**src/rtl/icache_lookup_unit_pkg.sv**
```systemverilog
// Shared types and constants for the L1 I-cache lookup stage.
// The default configuration follows the L1 associativity defined here.
package icache_lookup_unit_pkg;

   localparam int unsigned ICACHE_L1_ASSOCIATIVITY = 4;
   localparam int unsigned ICACHE_WAY_IDX_W        = $clog2(ICACHE_L1_ASSOCIATIVITY);
   localparam int unsigned ICACHE_PLRU_W           = ICACHE_L1_ASSOCIATIVITY - 1;

   typedef logic [ICACHE_WAY_IDX_W-1:0] icache_way_idx_t;
   typedef logic [ICACHE_PLRU_W-1:0]    icache_plru_t;

endpackage

```
**src/rtl/icache_lookup_unit_if.sv**
```systemverilog
// Lookup request/response bus between tag/data arrays, the lookup stage and the control FSM.
interface icache_lookup_unit_if
   import icache_lookup_unit_pkg::*;
#(
   parameter int unsigned N_WAY  = ICACHE_L1_ASSOCIATIVITY,
   parameter int unsigned N_SET  = 64,
   parameter int unsigned TAG_W  = 20,
   parameter int unsigned LINE_W = 128
);
   logic                       req_valid_i;
   logic                       req_ready_o;
   logic [$clog2(N_SET)-1:0]   req_idx_i;
   logic [TAG_W-1:0]           req_tag_i;
   logic [N_WAY*TAG_W-1:0]     tag_vec_i;
   logic [N_WAY-1:0]           valid_vec_i;
   logic [N_WAY*LINE_W-1:0]    data_vec_i;
   logic                       rsp_valid_o;
   logic                       rsp_ready_i;
   logic                       rsp_hit_o;
   logic [$clog2(N_WAY)-1:0]   rsp_way_o;
   logic [LINE_W-1:0]          rsp_line_o;
   logic [$clog2(N_WAY)-1:0]   rsp_victim_o;
   logic                       rsp_multihit_o;

   modport master (
      output req_valid_i, req_idx_i, req_tag_i, tag_vec_i, valid_vec_i, data_vec_i, rsp_ready_i,
      input  req_ready_o, rsp_valid_o, rsp_hit_o, rsp_way_o, rsp_line_o, rsp_victim_o, rsp_multihit_o
   );

   modport slave (
      input  req_valid_i, req_idx_i, req_tag_i, tag_vec_i, valid_vec_i, data_vec_i, rsp_ready_i,
      output req_ready_o, rsp_valid_o, rsp_hit_o, rsp_way_o, rsp_line_o, rsp_victim_o, rsp_multihit_o
   );
endinterface

```
**src/rtl/icache_lookup_unit_plru_tree.sv**
```systemverilog
// Combinational tree pseudo-LRU: heap-ordered node bits, 0 points to the lower subtree.
// Produces the post-touch state and the victim way of the incoming state.
module plru_tree #(
   parameter int unsigned N_WAY = 4
) (
   input  logic [N_WAY-2:0]         i_state,
   input  logic [$clog2(N_WAY)-1:0] i_touch_way,
   output logic [N_WAY-2:0]         o_next_state,
   output logic [$clog2(N_WAY)-1:0] o_victim_way
);
   localparam int unsigned LVL = $clog2(N_WAY);

   logic [N_WAY-1:0] w_sel;

   // Node n sits at level L; it is on the touch path when the way's top L bits equal its position.
   for (genvar n = 0; n < N_WAY - 1; n++) begin : g_node
      localparam int unsigned L   = $clog2(n + 2) - 1;
      localparam int unsigned POS = n + 1 - (1 << L);
      logic w_on_path;
      assign w_on_path       = (i_touch_way >> (LVL - L)) == LVL'(POS);
      assign o_next_state[n] = w_on_path ? ~i_touch_way[LVL-1-L] : i_state[n];
   end

   for (genvar k = 0; k < N_WAY; k++) begin : g_way
      logic [LVL-1:0] w_match;
      for (genvar l = 0; l < LVL; l++) begin : g_lvl
         localparam int unsigned NODE = (1 << l) - 1 + (k >> (LVL - l));
         localparam logic        DIR  = ((k >> (LVL - 1 - l)) & 1) != 0;
         assign w_match[l] = (i_state[NODE] == DIR);
      end
      assign w_sel[k] = &w_match;
   end

   always_comb begin
      o_victim_way = '0;
      for (int unsigned k = 0; k < N_WAY; k++) begin
         if (w_sel[k]) o_victim_way = LVL'(k);
      end
   end

endmodule

```
**src/rtl/icache_lookup_unit.sv**
```systemverilog
// L1 I-cache lookup stage: tag compare, hit select, multi-hit flag, PLRU victim,
// one registered response slot behind valid/ready, and saturating hit/miss counters.
module icache_lookup_unit
   import icache_lookup_unit_pkg::*;
#(
   parameter int unsigned N_WAY  = ICACHE_L1_ASSOCIATIVITY,
   parameter int unsigned N_SET  = 64,
   parameter int unsigned TAG_W  = 20,
   parameter int unsigned LINE_W = 128,
   parameter int unsigned CNT_W  = 32
) (
   input  logic                     clk_i,
   input  logic                     rst_i,
   input  logic                     flush_i,
   icache_lookup_unit_if.slave      lk_if,
   input  logic                     refill_valid_i,
   input  logic [$clog2(N_SET)-1:0] refill_idx_i,
   input  logic [$clog2(N_WAY)-1:0] refill_way_i,
   output logic [CNT_W-1:0]         hit_cnt_o,
   output logic [CNT_W-1:0]         miss_cnt_o
);
   localparam int unsigned WAY_W  = $clog2(N_WAY);
   localparam int unsigned NHIT_W = WAY_W + 1;
   localparam int unsigned PLRU_W = N_WAY - 1;

   logic [PLRU_W-1:0] r_plru [N_SET];
   logic              r_rsp_valid;
   logic              r_rsp_hit;
   logic              r_rsp_multihit;
   logic [WAY_W-1:0]  r_rsp_way;
   logic [WAY_W-1:0]  r_rsp_victim;
   logic [LINE_W-1:0] r_rsp_line;
   logic [CNT_W-1:0]  r_hit_cnt;
   logic [CNT_W-1:0]  r_miss_cnt;

   logic [N_WAY-1:0]  w_hv;
   logic [NHIT_W-1:0] w_nhit;
   logic              w_hit;
   logic              w_multihit;
   logic              w_inv_any;
   logic              w_ready;
   logic              w_acc;
   logic              w_touch_hit;
   logic [WAY_W-1:0]  w_way;
   logic [WAY_W-1:0]  w_inv_way;
   logic [WAY_W-1:0]  w_plru_victim;
   logic [WAY_W-1:0]  w_victim;
   logic [WAY_W-1:0]  w_unused_ref_victim;
   logic [LINE_W-1:0] w_line;
   logic [PLRU_W-1:0] w_plru_rd;
   logic [PLRU_W-1:0] w_hit_next;
   logic [PLRU_W-1:0] w_ref_base;
   logic [PLRU_W-1:0] w_ref_next;

   // Descending scans leave the lowest-index match in the result.
   always_comb begin
      w_hv      = '0;
      w_nhit    = '0;
      w_way     = '0;
      w_inv_any = 1'b0;
      w_inv_way = '0;
      for (int unsigned k = 0; k < N_WAY; k++) begin
         w_hv[k] = lk_if.valid_vec_i[k] && (lk_if.tag_vec_i[k*TAG_W +: TAG_W] == lk_if.req_tag_i);
         w_nhit  = w_nhit + NHIT_W'(w_hv[k]);
      end
      for (int unsigned k = N_WAY; k > 0; k--) begin
         if (w_hv[k-1]) w_way = WAY_W'(k - 1);
         if (!lk_if.valid_vec_i[k-1]) begin
            w_inv_any = 1'b1;
            w_inv_way = WAY_W'(k - 1);
         end
      end
   end

   assign w_hit       = |w_hv;
   assign w_multihit  = w_nhit > NHIT_W'(1);
   assign w_line      = w_hit ? lk_if.data_vec_i[w_way*LINE_W +: LINE_W] : '0;
   assign w_plru_rd   = r_plru[lk_if.req_idx_i];
   assign w_victim    = w_inv_any ? w_inv_way : w_plru_victim;
   assign w_ready     = !rst_i && !flush_i && (!r_rsp_valid || lk_if.rsp_ready_i);
   assign w_acc       = lk_if.req_valid_i && w_ready;
   assign w_touch_hit = w_acc && w_hit;

   // Refill touch chains after the hit touch when both land in the same set.
   assign w_ref_base = (w_touch_hit && (refill_idx_i == lk_if.req_idx_i)) ? w_hit_next
                                                                          : r_plru[refill_idx_i];

   plru_tree #(.N_WAY(N_WAY)) u_plru_hit (
      .i_state      (w_plru_rd),
      .i_touch_way  (w_way),
      .o_next_state (w_hit_next),
      .o_victim_way (w_plru_victim)
   );

   plru_tree #(.N_WAY(N_WAY)) u_plru_refill (
      .i_state      (w_ref_base),
      .i_touch_way  (refill_way_i),
      .o_next_state (w_ref_next),
      .o_victim_way (w_unused_ref_victim)
   );

   always_ff @(posedge clk_i) begin
      if (rst_i) begin
         r_rsp_valid    <= 1'b0;
         r_rsp_hit      <= 1'b0;
         r_rsp_multihit <= 1'b0;
         r_rsp_way      <= '0;
         r_rsp_victim   <= '0;
         r_rsp_line     <= '0;
         r_hit_cnt      <= '0;
         r_miss_cnt     <= '0;
         for (int unsigned s = 0; s < N_SET; s++) r_plru[s] <= '0;
      end else if (flush_i) begin
         r_rsp_valid <= 1'b0;
         for (int unsigned s = 0; s < N_SET; s++) r_plru[s] <= '0;
      end else begin
         if (w_acc) begin
            r_rsp_valid    <= 1'b1;
            r_rsp_hit      <= w_hit;
            r_rsp_multihit <= w_multihit;
            r_rsp_way      <= w_way;
            r_rsp_victim   <= w_victim;
            r_rsp_line     <= w_line;
            if (w_hit) begin
               if (r_hit_cnt != '1) r_hit_cnt <= r_hit_cnt + 1'b1;
            end else begin
               if (r_miss_cnt != '1) r_miss_cnt <= r_miss_cnt + 1'b1;
            end
         end else if (lk_if.rsp_ready_i) begin
            r_rsp_valid <= 1'b0;
         end
         if (w_touch_hit)    r_plru[lk_if.req_idx_i] <= w_hit_next;
         if (refill_valid_i) r_plru[refill_idx_i]    <= w_ref_next;
      end
   end

   assign lk_if.req_ready_o    = w_ready;
   assign lk_if.rsp_valid_o    = r_rsp_valid;
   assign lk_if.rsp_hit_o      = r_rsp_hit;
   assign lk_if.rsp_way_o      = r_rsp_way;
   assign lk_if.rsp_line_o     = r_rsp_line;
   assign lk_if.rsp_victim_o   = r_rsp_victim;
   assign lk_if.rsp_multihit_o = r_rsp_multihit;
   assign hit_cnt_o            = r_hit_cnt;
   assign miss_cnt_o           = r_miss_cnt;

endmodule

```
**src/flat_wrapper.sv**
```systemverilog
// flat-port wrapper written by rule: the top's interface ports become plain ports
module icache_lookup_unit_flat import icache_lookup_unit_pkg::*;
#(
   parameter int unsigned N_WAY  = ICACHE_L1_ASSOCIATIVITY,
   parameter int unsigned N_SET  = 64,
   parameter int unsigned TAG_W  = 20,
   parameter int unsigned LINE_W = 128,
   parameter int unsigned CNT_W  = 32
)
  (clk_i, rst_i, flush_i, refill_valid_i, refill_idx_i, refill_way_i, hit_cnt_o, miss_cnt_o, lk_if_req_valid_i, lk_if_req_idx_i, lk_if_req_tag_i, lk_if_tag_vec_i, lk_if_valid_vec_i, lk_if_data_vec_i, lk_if_rsp_ready_i, lk_if_req_ready_o, lk_if_rsp_valid_o, lk_if_rsp_hit_o, lk_if_rsp_way_o, lk_if_rsp_line_o, lk_if_rsp_victim_o, lk_if_rsp_multihit_o);
  icache_lookup_unit_if #(.N_WAY(N_WAY), .N_SET(N_SET), .TAG_W(TAG_W), .LINE_W(LINE_W)) lk_if_i ();
  input  logic clk_i;
  input  logic rst_i;
  input  logic flush_i;
  input  logic refill_valid_i;
  input  logic [$clog2(N_SET)-1:0] refill_idx_i;
  input  logic [$clog2(N_WAY)-1:0] refill_way_i;
  output logic [CNT_W-1:0] hit_cnt_o;
  output logic [CNT_W-1:0] miss_cnt_o;
  input wire logic [$bits(lk_if_i.req_valid_i)-1:0] lk_if_req_valid_i;
  input wire logic [$bits(lk_if_i.req_idx_i)-1:0] lk_if_req_idx_i;
  input wire logic [$bits(lk_if_i.req_tag_i)-1:0] lk_if_req_tag_i;
  input wire logic [$bits(lk_if_i.tag_vec_i)-1:0] lk_if_tag_vec_i;
  input wire logic [$bits(lk_if_i.valid_vec_i)-1:0] lk_if_valid_vec_i;
  input wire logic [$bits(lk_if_i.data_vec_i)-1:0] lk_if_data_vec_i;
  input wire logic [$bits(lk_if_i.rsp_ready_i)-1:0] lk_if_rsp_ready_i;
  output wire logic [$bits(lk_if_i.req_ready_o)-1:0] lk_if_req_ready_o;
  output wire logic [$bits(lk_if_i.rsp_valid_o)-1:0] lk_if_rsp_valid_o;
  output wire logic [$bits(lk_if_i.rsp_hit_o)-1:0] lk_if_rsp_hit_o;
  output wire logic [$bits(lk_if_i.rsp_way_o)-1:0] lk_if_rsp_way_o;
  output wire logic [$bits(lk_if_i.rsp_line_o)-1:0] lk_if_rsp_line_o;
  output wire logic [$bits(lk_if_i.rsp_victim_o)-1:0] lk_if_rsp_victim_o;
  output wire logic [$bits(lk_if_i.rsp_multihit_o)-1:0] lk_if_rsp_multihit_o;
  assign lk_if_i.req_valid_i = lk_if_req_valid_i;
  assign lk_if_i.req_idx_i = lk_if_req_idx_i;
  assign lk_if_i.req_tag_i = lk_if_req_tag_i;
  assign lk_if_i.tag_vec_i = lk_if_tag_vec_i;
  assign lk_if_i.valid_vec_i = lk_if_valid_vec_i;
  assign lk_if_i.data_vec_i = lk_if_data_vec_i;
  assign lk_if_i.rsp_ready_i = lk_if_rsp_ready_i;
  assign lk_if_req_ready_o = lk_if_i.req_ready_o;
  assign lk_if_rsp_valid_o = lk_if_i.rsp_valid_o;
  assign lk_if_rsp_hit_o = lk_if_i.rsp_hit_o;
  assign lk_if_rsp_way_o = lk_if_i.rsp_way_o;
  assign lk_if_rsp_line_o = lk_if_i.rsp_line_o;
  assign lk_if_rsp_victim_o = lk_if_i.rsp_victim_o;
  assign lk_if_rsp_multihit_o = lk_if_i.rsp_multihit_o;
  icache_lookup_unit #(.N_WAY(N_WAY), .N_SET(N_SET), .TAG_W(TAG_W), .LINE_W(LINE_W), .CNT_W(CNT_W)) u_core (.clk_i(clk_i), .rst_i(rst_i), .flush_i(flush_i), .lk_if(lk_if_i), .refill_valid_i(refill_valid_i), .refill_idx_i(refill_idx_i), .refill_way_i(refill_way_i), .hit_cnt_o(hit_cnt_o), .miss_cnt_o(miss_cnt_o));
endmodule
```
**config.mk**
```make
export PLATFORM = asap7
export DESIGN_NAME = icache_lookup_unit_flat
export DESIGN_NICKNAME = d
export VERILOG_FILES = /design/src/rtl/icache_lookup_unit_pkg.sv /design/src/rtl/icache_lookup_unit_if.sv /design/src/rtl/icache_lookup_unit_plru_tree.sv /design/src/rtl/icache_lookup_unit.sv /design/src/flat_wrapper.sv
export SDC_FILE = /design/constraint.sdc
export NUM_CORES = 1
export LEC_CHECK = 0
export CELL_PAD_IN_SITES_DETAIL_PLACEMENT = 1
export CELL_PAD_IN_SITES_GLOBAL_PLACEMENT = 2
export CORE_UTILIZATION = 39
export CORNER = BC
export CTS_CLUSTER_DIAMETER = 30
export CTS_CLUSTER_SIZE = 24
export DETAILED_ROUTE_END_ITERATION = 7
export DONT_BUFFER_PORTS = 1
export PLACE_DENSITY = 0.84
export SLEW_MARGIN = 30
export SYNTH_ARGS = -nofsm -noshare
export SYNTH_HDL_FRONTEND = slang
export SYNTH_SLANG_ARGS = --single-unit
```
**constraint.sdc**
```tcl
# times in ps, capacitances in fF
create_clock -name clk_i -period 380 [get_ports clk_i]
set_input_delay 76 -clock clk_i [delete_from_list [all_inputs] [get_ports clk_i]]
set_output_delay 76 -clock clk_i [all_outputs]
set_load 1 [all_outputs]
```
==> results of run 1 <==
[stage by stage]
stage	TNS [ps]	total power, mW	setup WS, ps	util	std cells
floorplan	0	1.99	29.5	-	3670
global placement	0	2.01	0.514	0.398	3848
detailed placement	-298	2.02	-8.75	0.398	3848
CTS	0	3.01	49.4	0.404	3872
global route	0	3.07	20.0	0.405	3873
finish	0	3.02	0.284	0.405	3873
[layout by cell type (no fill, tap or decap), types with 64 or more instances in the layout]
master    instances
BUFx6f           64
BUFx3           111
OA31x2          127
NOR2x1          133
INVx1           361
AND2x2          657
AND3x1          236
OA211x2         110
DFFHQNx1        391
AO21x1          266
AO221x1         118
OR3x1           226
NAND2x1         233
[kinds of logic (layout without fill, tap and decap cells)]
group,after synthesis,after routing,share of synthesized area
fa+ha+maj,1,1,0.000305
flops,391,391,0.265
xor+xnor,92,92,0.0344
compound gates,880,880,0.267
buf+inv,667,564,0.0908
simple gates,1639,1639,0.342
[sequential cells by signal (all words and copies together) (netlist names), 2 cells and up]
| name | count |
|---|---|
| u_core.r_plru | 192 |
| u_core.lk_if.rsp_line_o | 128 |
| u_core.hit_cnt_o | 32 |
| u_core.miss_cnt_o | 32 |
| u_core.lk_if.rsp_victim_o | 2 |
| u_core.lk_if.rsp_way_o | 2 |
[power by group through the flow]
stage | clock network, mW | registers [mW] | logic [mW]
2_1_floorplan | 0 | 1.61 | 0.379
3_3_place_gp | 0 | 1.61 | 0.407
3_5_place_dp | 0 | 1.61 | 0.409
4_1_cts | 1.05 | 1.55 | 0.411
5_1_grt | 1.09 | 1.55 | 0.435
6_report | 1.04 | 1.55 | 0.427
[worst min-delay path by stage]
stage                                         startpoint                                     to  slack, ps  cells after the start
after floorplan           u_core.r_plru[44][0]$_DFFE_PP_         u_core.r_plru[44][0]$_DFFE_PP_         34                      1
after global placement     u_core.r_plru[0][0]$_DFFE_PP_          u_core.r_plru[0][0]$_DFFE_PP_         35                      1
after detailed placement  u_core.r_plru[44][0]$_DFFE_PP_         u_core.r_plru[44][0]$_DFFE_PP_         35                      1
after CTS                              lk_if_rsp_ready_i  u_core.lk_if.rsp_valid_o$_SDFFE_PP0P_        0.7                      2
after global routing                   lk_if_rsp_ready_i  u_core.lk_if.rsp_valid_o$_SDFFE_PP0P_          3                      2
final                                  lk_if_rsp_ready_i  u_core.lk_if.rsp_valid_o$_SDFFE_PP0P_         10                      2
[synth_stat cells (4+ instances only)]
cell type and number:
AND2x2 657, AND3x1 236, AND4x1 21, AND5x1 4
AO21x1 266, AO221x1 118, AO222x2 6, AO22x1 22
AO32x1 36, AO33x2 6, AOI21x1 4, AOI22x1 14
BUFx2 276, BUFx3 16, BUFx6f 9, DFFHQNx1 391
INVx1 362, NAND2x1 234, NOR2x1 136, NOR3x1 21
OA211x2 110, OA21x2 52, OA222x2 12, OA22x2 11
OA31x2 127, OA33x2 7, OAI21x1 47, OAI22x1 37
OR2x2 28, OR3x1 227, OR4x1 53, OR5x1 14
XNOR2x2 58, XOR2x2 33
[cell type report]
| cell class | instances | area [sq um] | share of cell area |
|---|---|---|---|
| Multi-Input combinational cell | 2612 | 277 | 0.626 |
| Inverter | 364 | 16.0 | 0.0362 |
| Clock buffer | 20 | 5.98 | 0.0135 |
| Clock inverter | 2 | 0.787 | 0.00178 |
| Tap cell | 306 | 8.92 | 0.0202 |
| Sequential cell | 391 | 114 | 0.258 |
| Timing Repair Buffer | 178 | 19.5 | 0.0441 |
[routing by layer]
layer	up-vias	track usage
M1	12400	-
M2	20100	0.321
M3	3384	0.306
M4	700	0.110
M5	40	0.0730
M6	10	0.0124
M7	-	0
[repair_timing]
| action | 4_1_cts | 5_1_grt |
|---|---|---|
| hold endpoints to repair | 2 | 0 |
| hold buffers | 2 | 0 |
| endpoints found under the setup margin | 0 | 0 |
| setup buffers | 0 | 0 |
==> out/metrics.cfg, run 1 <==
[global_routing]
grt_use_total=0.165
grt_max_degree=172
grt_pass1_vias=32100
globalRouteOverflowTotal=0
grt_pass1_wl_microns=23800

[worst_setup_path]
critPathMaxStageDelay_ps=35
critPathTopFamily=compound AO/OA/AOI/OAI gates
cp-endpoint=u_core.r_plru[28][1]$_DFFE_PP_
crit_slowest_cell=OA33x2
r2r_slack_ps=47
cp.arrival_ps=449
cp.required_ps=449
cp.depth=12
cp-start-kind=input port
endpoint_kind=flip-flop
crit_type=input port to flip-flop
timing.rr.end=u_core.hit_cnt_o[23]$_SDFFE_PP0P_
crit_buf_inv=4
r2r_cells=9
r2r-start=u_core.hit_cnt_o[1]$_SDFFE_PP0P_
cp-startpoint=lk_if_req_idx_i[0]
crit_chain=BUFx16f, INVx2, BUFx3, NAND2x1, AO33x2, OA21x2, OR4x1, OA33x2, NOR2x1, OAI22x1, BUFx6f, AO221x1
crit_path_max_fanout=93

[routing]
vias=36600
firstDrtPassIters=6
routed_via_density=9.46
drt_wl_total_microns=17800
post_drt_wl_per_cell_microns=4.60
antenna_left=0
drc=0
wl_m3_microns=7630
wl_m4_microns=3080
m2Wirelength_microns=5590
first_iter_violations=969
top_layer=M7

[floorplan]
dieArea_sq_um=1240
initial_utilization=0.393
die-width_microns=35.2
fp.dieH_microns=35.2
io_pins=836
core_area_sq_um=1090
rows=122

[timing]
rsz0062_at_grt=false
drv_slew=0
finalSetupViolCount=0
post-route-period-util=0.999
worst_pin_slew_ps=236
fin_skew_ps=10.5
hold_violations=0
relSlewSlack=0.264
finalCriticalPeriod_ps=380
clock.fmax_mhz=2630
whs_ps=10.3

[placed_design]
place_area_sq_um=435
place.gp.congestion=0.706
place_hpwl_microns=13800
io_buffers=0

[layout]
layout.nets=4203
antenna_cells=0
design_area_sq_um=442
drive_above_1_share=0.371
syn2layout_area_growth_pct=2.89
fill_cells=6792

[clock_tree]
cts_sinks=391
cts_buffers=20
cts_buffer_depth=3
cts_root_buf=BUFx8
clk_pin_slew_ps=14
htreeDepth=1
cts_tree=built
cts_resized=0
insertion_delay_ps=77

[synthesis]
synthCells=3670
syn_nets=4306
synth_area_per_cell_sq_um=0.117
synth_cell_type_count=47
netlist_area_sq_um=430
synth_area_leaders=DFFHQNx1 27%, AND2x2 13%, OA31x2 6.5%
netlist.area_leader.share=0.265
async_flop_share=0
ys_ff_latch=391
yosys_warnings=1
synth_largest_area_cell=DFFHQNx1
synth_flop_cell=DFFHQNx1
yosysSeqAreaShare=0.265

[power_and_ir_drop]
peakVddDrop_v=0.00482
p_sw_frac=0.268
power_density_nw_per_um2=6840
intPower_mw=2.21
power.share.combinational=0.141
switchingPower_mw=0.810
pwr-share-clk=0.345
leakage_nw=324
p_seq_frac=0.514

[job]
max_cap_viol_count=0

[hold_path]
hp-class=input port to flip-flop

[status]
status=complete, no violations

No activity file was read; power rests on OpenSTA's default activity.
==> inputs of run 2 (changes only) <==
GPL_TIMING_DRIVEN = 0   (was unset)
==> out/metrics.cfg, run 2 (synthesized netlist as in run 1, its figures left out) <==
[placed_design]
dp_slack_ps=-51.0  ; -42.3 ps
io_buffers=0  ; unchanged
place.gp.congestion=0.722  ; +2.2%
dp_cells=3976  ; +3.3%
place_hpwl_microns=16600  ; +20%

[worst_setup_path]
critPathMaxStageDelay_ps=42  ; +7 ps
critPathTopFamily=simple AND/OR/NAND/NOR gates
cp-start-kind=input port
crit_slowest_cell=OR4x2
cp.required_ps=443  ; -6 ps
crit_chain=BUFx4f, XOR2x2, OR4x1, OR4x2, NOR3x2, OR4x1, BUFx3, NAND2x1, AO21x1, OAI22x1, BUFx2, AO221x1
endpoint_kind=flip-flop
cp.arrival_ps=426  ; -23 ps
crit_buf_inv=3  ; -1
crit_path_max_fanout=10  ; -89%
r2r_slack_ps=45  ; -2 ps
crit_top_cell=OR4x1
crit_type=input port to flip-flop

[clock_tree]
cts_buffer_depth=3  ; unchanged
cts_hold_buffers=1  ; -1
htreeDepth=1  ; unchanged
postCtsSetupBuffers=0  ; unchanged
clk_pin_slew_ps=20  ; +6 ps
insertion_delay_ps=79  ; +2 ps
cts_tree=built
cts_root_buf=BUFx8
cts_resized=0  ; unchanged
cts_buffers=20  ; unchanged
cts_sinks=391  ; unchanged

[timing]
relSlewSlack=0.724  ; +0.460
whs_ps=4.60  ; -5.66 ps
finalSetupViolCount=0  ; unchanged
fin_skew_ps=12.5  ; +1.94 ps
drv_slew=0  ; unchanged
finalCriticalPeriod_ps=363  ; -16.8 ps
fin_ws_ps=17.1  ; +16.8 ps
rsz0062_at_grt=false
hold_violations=0  ; unchanged
clock.fmax_mhz=2760  ; +4.6%
worst_pin_slew_ps=88.5  ; -147 ps
finalSetupTns_ps=0  ; unchanged
post-route-period-util=0.955  ; -0.0441

[floorplan]
dieArea_sq_um=1240  ; unchanged
core_area_sq_um=1090  ; unchanged
rows=122  ; unchanged
initial_utilization=0.393  ; unchanged
io_pins=836  ; unchanged
fp.dieH_microns=35.2  ; unchanged
die-width_microns=35.2  ; unchanged

[routing]
post_drt_wl_per_cell_microns=5.17  ; +12%
antenna_left=0  ; unchanged
wl_m4_microns=3740  ; +21%
m2Wirelength_microns=6320  ; +13%
wl_m3_microns=8800  ; +15%
first_iter_violations=966  ; -0.31%
drc=0  ; unchanged
vias=38500  ; +5.1%
routed_via_density=9.62  ; +1.8%
drt_wl_total_microns=20700  ; +16%
firstDrtPassIters=5  ; -1

[power_and_ir_drop]
peakVddDrop_v=0.00374  ; -23%
power_density_nw_per_um2=6940  ; +1.5%
leakage_nw=318  ; -1.7%

[status]
status=complete, no violations

[layout]
syn2layout_area_growth_pct=3.67
final_cells=3999  ; +3.3%
final_cell_mix=657 x AND2x2, 391 x DFFHQNx1, 362 x INVx1
layout.nets=4329  ; +3.0%
layout_commonest_cell=AND2x2
antenna_cells=0  ; unchanged
fill_cells=6917  ; +1.8%
drive_above_1_share=0.391  ; +0.0198
largest_register=u_core.r_plru
largest_reg_flops=192  ; unchanged

[global_routing]
grt_pass1_wl_microns=26600  ; +11%
globalRouteOverflowTotal=0  ; unchanged
grt_pass1_vias=32800  ; +2.1%
grt_max_degree=25  ; -85%
grt_use_total=0.191  ; +0.0257

[hold_path]
hp-class=input port to flip-flop

[job]
max_cap_viol_count=0  ; unchanged

==> run 2: changes by cell type in the layout (fill, tap and decap cells not counted), moves of 3 or more <==
| cell | previous run | this run |
|---|---|---|
| NOR2x2 | 3 | 0 |
| BUFx2 | 2 | 277 |
| BUFx6f | 64 | 9 |
| BUFx3 | 111 | 16 |
| NOR2x1 | 133 | 136 |
==> run 2: where the power goes <==
| group | internal, mW | switching (mW) |
|---|---|---|
| registers | 1.55 | 0.00187 |
| logic | 0.204 | 0.283 |
| clock network | 0.461 | 0.592 |
==> run 2: per-layer routing <==
layer / GRT usage / vias up
M5: 0.0868 / 42
M2: 0.359 / 21000
M4: 0.135 / 837
M3: 0.357 / 3900
M1: - / 12700
M6: 0.0126 / 6
M7: 0 / -
==> run 2: layout make-up <==
| cell class | count | area [sq um] | area share |
|---|---|---|---|
| Sequential cell | 391 | 114 | 0.256 |
| Tap cell | 306 | 8.92 | 0.0200 |
| Clock inverter | 2 | 0.787 | 0.00177 |
| Inverter | 364 | 16.0 | 0.0358 |
| Clock buffer | 20 | 5.98 | 0.0134 |
| Timing Repair Buffer | 1 | 0.0729 | 0.000164 |
| Multi-Input combinational cell | 2612 | 277 | 0.621 |
| Buffer | 303 | 23.1 | 0.0518 |
==> run 2: final timing paths <==
path,from,endpoint,depth (start not counted)
setup / recovery,lk_if_req_tag_i[7],u_core.r_plru[8][1]$_DFFE_PP_,12
hold / removal,lk_if_rsp_ready_i,u_core.lk_if.rsp_valid_o$_SDFFE_PP0P_,2
setup reg to reg,u_core.hit_cnt_o[1]$_SDFFE_PP0P_,u_core.hit_cnt_o[24]$_SDFFE_PP0P_,8
hold reg to reg,u_core.r_plru[8][0]$_DFFE_PP_,u_core.r_plru[8][0]$_DFFE_PP_,1
==> run 2: metrics by stage <==
| step | util | power, mW | area (sq um) |
|---|---|---|---|
| floorplan | - | 1.99 | 430 |
| global placement | 0.401 | 2.08 | 438 |
| detailed placement | 0.401 | 2.08 | 438 |
| CTS | 0.408 | 3.08 | 445 |
| global route | 0.408 | 3.13 | 445 |
| finish | 0.408 | 3.09 | 445 |
==> run 2: worst reg2reg max path, stage delays in order (launching register included) <==
cell and delay [ps]:
DFFHQNx1 47, OR3x1 31, OR4x1 45, OR5x1 47, OR4x1 40, OR4x1 47, OR4x1 36, XNOR2x2 22
AND2x2 14
==> inputs of run 3 (changes only) <==
REMOVE_ABC_BUFFERS = 1   (was unset)
SKIP_CTS_REPAIR_TIMING = 1   (was unset)
==> out/metrics.cfg, run 3 (synthesized netlist as in run 1, its figures left out) <==
[status]
status=finished with violations
violations=negative setup slack

[floorplan]
rows=122  ; unchanged
io_pins=836  ; unchanged
core_area_sq_um=1090  ; unchanged
fp.dieH_microns=35.2  ; unchanged
dieArea_sq_um=1240  ; unchanged
die-width_microns=35.2  ; unchanged
initial_utilization=0.393  ; unchanged

[routing]
first_iter_violations=949  ; -1.8%
drt_wl_total_microns=16700  ; -19%
firstDrtPassIters=5  ; unchanged
vias=35800  ; -7.0%
wl_m3_microns=7600  ; -14%
m2Wirelength_microns=5310  ; -16%
post_drt_wl_per_cell_microns=4.37  ; -15%
wl_m4_microns=2590  ; -31%
antenna_left=0  ; unchanged
drc=0  ; unchanged
routed_via_density=9.36  ; -2.8%

[placed_design]
dp_slack_ps=-211  ; -160 ps
io_buffers=0  ; unchanged
place_hpwl_microns=12200  ; -26%
place.gp.congestion=0.641  ; -11%
place_area_sq_um=430  ; -1.8%

[worst_setup_path]
crit_path_max_fanout=54  ; +44
timing.rr.end=u_core.lk_if.rsp_line_o[43]$_SDFFE_PP0P_
critPathTopFamily=buffers and inverters
cp.depth=15  ; +3
crit_chain=XNOR2x2, OA211x2, NAND3x2, OR3x1, AND5x1, OAI21x1, BUFx6f, BUFx10, BUFx12f, BUFx12f, BUFx6f, BUFx10, AND2x2, OR3x1, AO21x1
crit_type=input port to flip-flop
crit_slowest_cell=AND5x1
endpoint_kind=flip-flop
r2r_slack_ps=23  ; -23 ps
cp.required_ps=449  ; +7 ps
r2r_cells=10  ; +2
crit_buf_inv=6  ; +3
r2r-start=u_core.lk_if.rsp_valid_o$_SDFFE_PP0P_
critPathMaxStageDelay_ps=35  ; -7 ps
cp.arrival_ps=455  ; +29 ps
cp-start-kind=input port

[power_and_ir_drop]
p_total_mw=3.05  ; -1.2%
leakage_nw=329  ; +3.4%
peakVddDrop_v=0.00381  ; +2.0%
power_density_nw_per_um2=6860  ; -1.1%

[timing]
worst_pin_slew_ps=212  ; +124 ps
finalSetupViolCount=23  ; +23
fin_ws_ps=-5.82  ; -22.9 ps
fin_skew_ps=9.90  ; -2.59 ps
post-route-period-util=1.02  ; +0.0602
drv_slew=0  ; unchanged
clock.fmax_mhz=2590  ; -5.9%
finalSetupTns_ps=-57.0  ; -57.0 ps
finalCriticalPeriod_ps=386  ; +22.9 ps
relSlewSlack=0.337  ; -0.386
whs_ps=9.38  ; +4.78 ps
hold_violations=0  ; unchanged

[clock_tree]
cts_buffer_depth=3  ; unchanged
cts_buffers=20  ; unchanged
cts_sinks=391  ; unchanged
clk_pin_slew_ps=17  ; -3 ps
cts_tree=built
cts_root_buf=BUFx8
htreeDepth=1  ; unchanged
insertion_delay_ps=77  ; -3 ps

[hold_path]
min-delay-start=lk_if_rsp_ready_i
hp-class=input port to flip-flop
hold_end=u_core.lk_if.rsp_valid_o$_SDFFE_PP0P_
hold_depth=2  ; unchanged

[global_routing]
grt_pass1_wl_microns=22100  ; -17%
grt_use_total=0.152  ; -0.0391
grt_max_degree=172  ; +590%
globalRouteOverflowTotal=0  ; unchanged
grt_pass1_vias=31300  ; -4.7%

[layout]
layout_commonest_cell=AND2x2
design_area_sq_um=445  ; about the same
final_cell_mix=655 x AND2x2, 391 x DFFHQNx1, 356 x INVx1
layout.nets=4154  ; -4.0%
syn2layout_area_growth_pct=3.64  ; about the same
fill_cells=6776  ; -2.0%
largest_register=u_core.r_plru
antenna_cells=0  ; unchanged
drive_above_1_share=0.364  ; -0.0266
largest_reg_flops=192  ; unchanged

[job]
max_cap_viol_count=0  ; unchanged

-- run 3: per-layer routing --
layer,vias up,track usage,share of wire
M6,6,0.00210,0.0023
M1,12300,-,-
M2,19500,0.304,0.32
M4,721,0.0870,0.16
M3,3215,0.296,0.45
M5,26,0.0570,0.071
M7,-,0,0
-- run 3: worst max-delay path by stage --
stage	end	from	slack, ps
3_3_place_gp	u_core.lk_if.rsp_line_o[109]$_SDFFE_PP0P_	rst_i	-1225
6_report	u_core.lk_if.rsp_line_o[28]$_SDFFE_PP0P_	lk_if_req_tag_i[10]	-6
2_1_floorplan	u_core.r_plru[62][2]$_DFFE_PP_	lk_if_tag_vec_i[39]	-666
3_5_place_dp	u_core.r_plru[58][2]$_DFFE_PP_	lk_if_tag_vec_i[5]	-211
5_1_grt	u_core.lk_if.rsp_line_o[28]$_SDFFE_PP0P_	lk_if_req_tag_i[10]	-0.07
4_1_cts	u_core.r_plru[58][2]$_DFFE_PP_	lk_if_tag_vec_i[5]	-132
-- run 3: cell type report --
| class | count | area (sq um) | area share |
|---|---|---|---|
| clock buffers | 21 | 6.30 | 0.0141 |
| flip-flops and latches | 391 | 114 | 0.256 |
| inverters | 364 | 16.3 | 0.0367 |
| well taps | 306 | 8.92 | 0.0200 |
| repair buffers | 127 | 21.8 | 0.0489 |
| multi-input cells | 2614 | 277 | 0.623 |
| clock inverters | 1 | 0.408 | 0.000917 |
-- run 3: where the power goes --
group          total [mW]  switching, mW  leakage [nW]  internal [mW]
clock                1.06          0.578          6.56          0.478
sequential           1.55        0.00176          64.5           1.55
combinational       0.447          0.230           258          0.217
total                3.05          0.809           329           2.24
-- run 3: through the flow --
stage                     cells  utilization
after floorplan            3367            -
final                      3824        0.408
after global placement     3673        0.380
after detailed placement   3740        0.394
after CTS                  3762        0.400
after global routing       3824        0.408
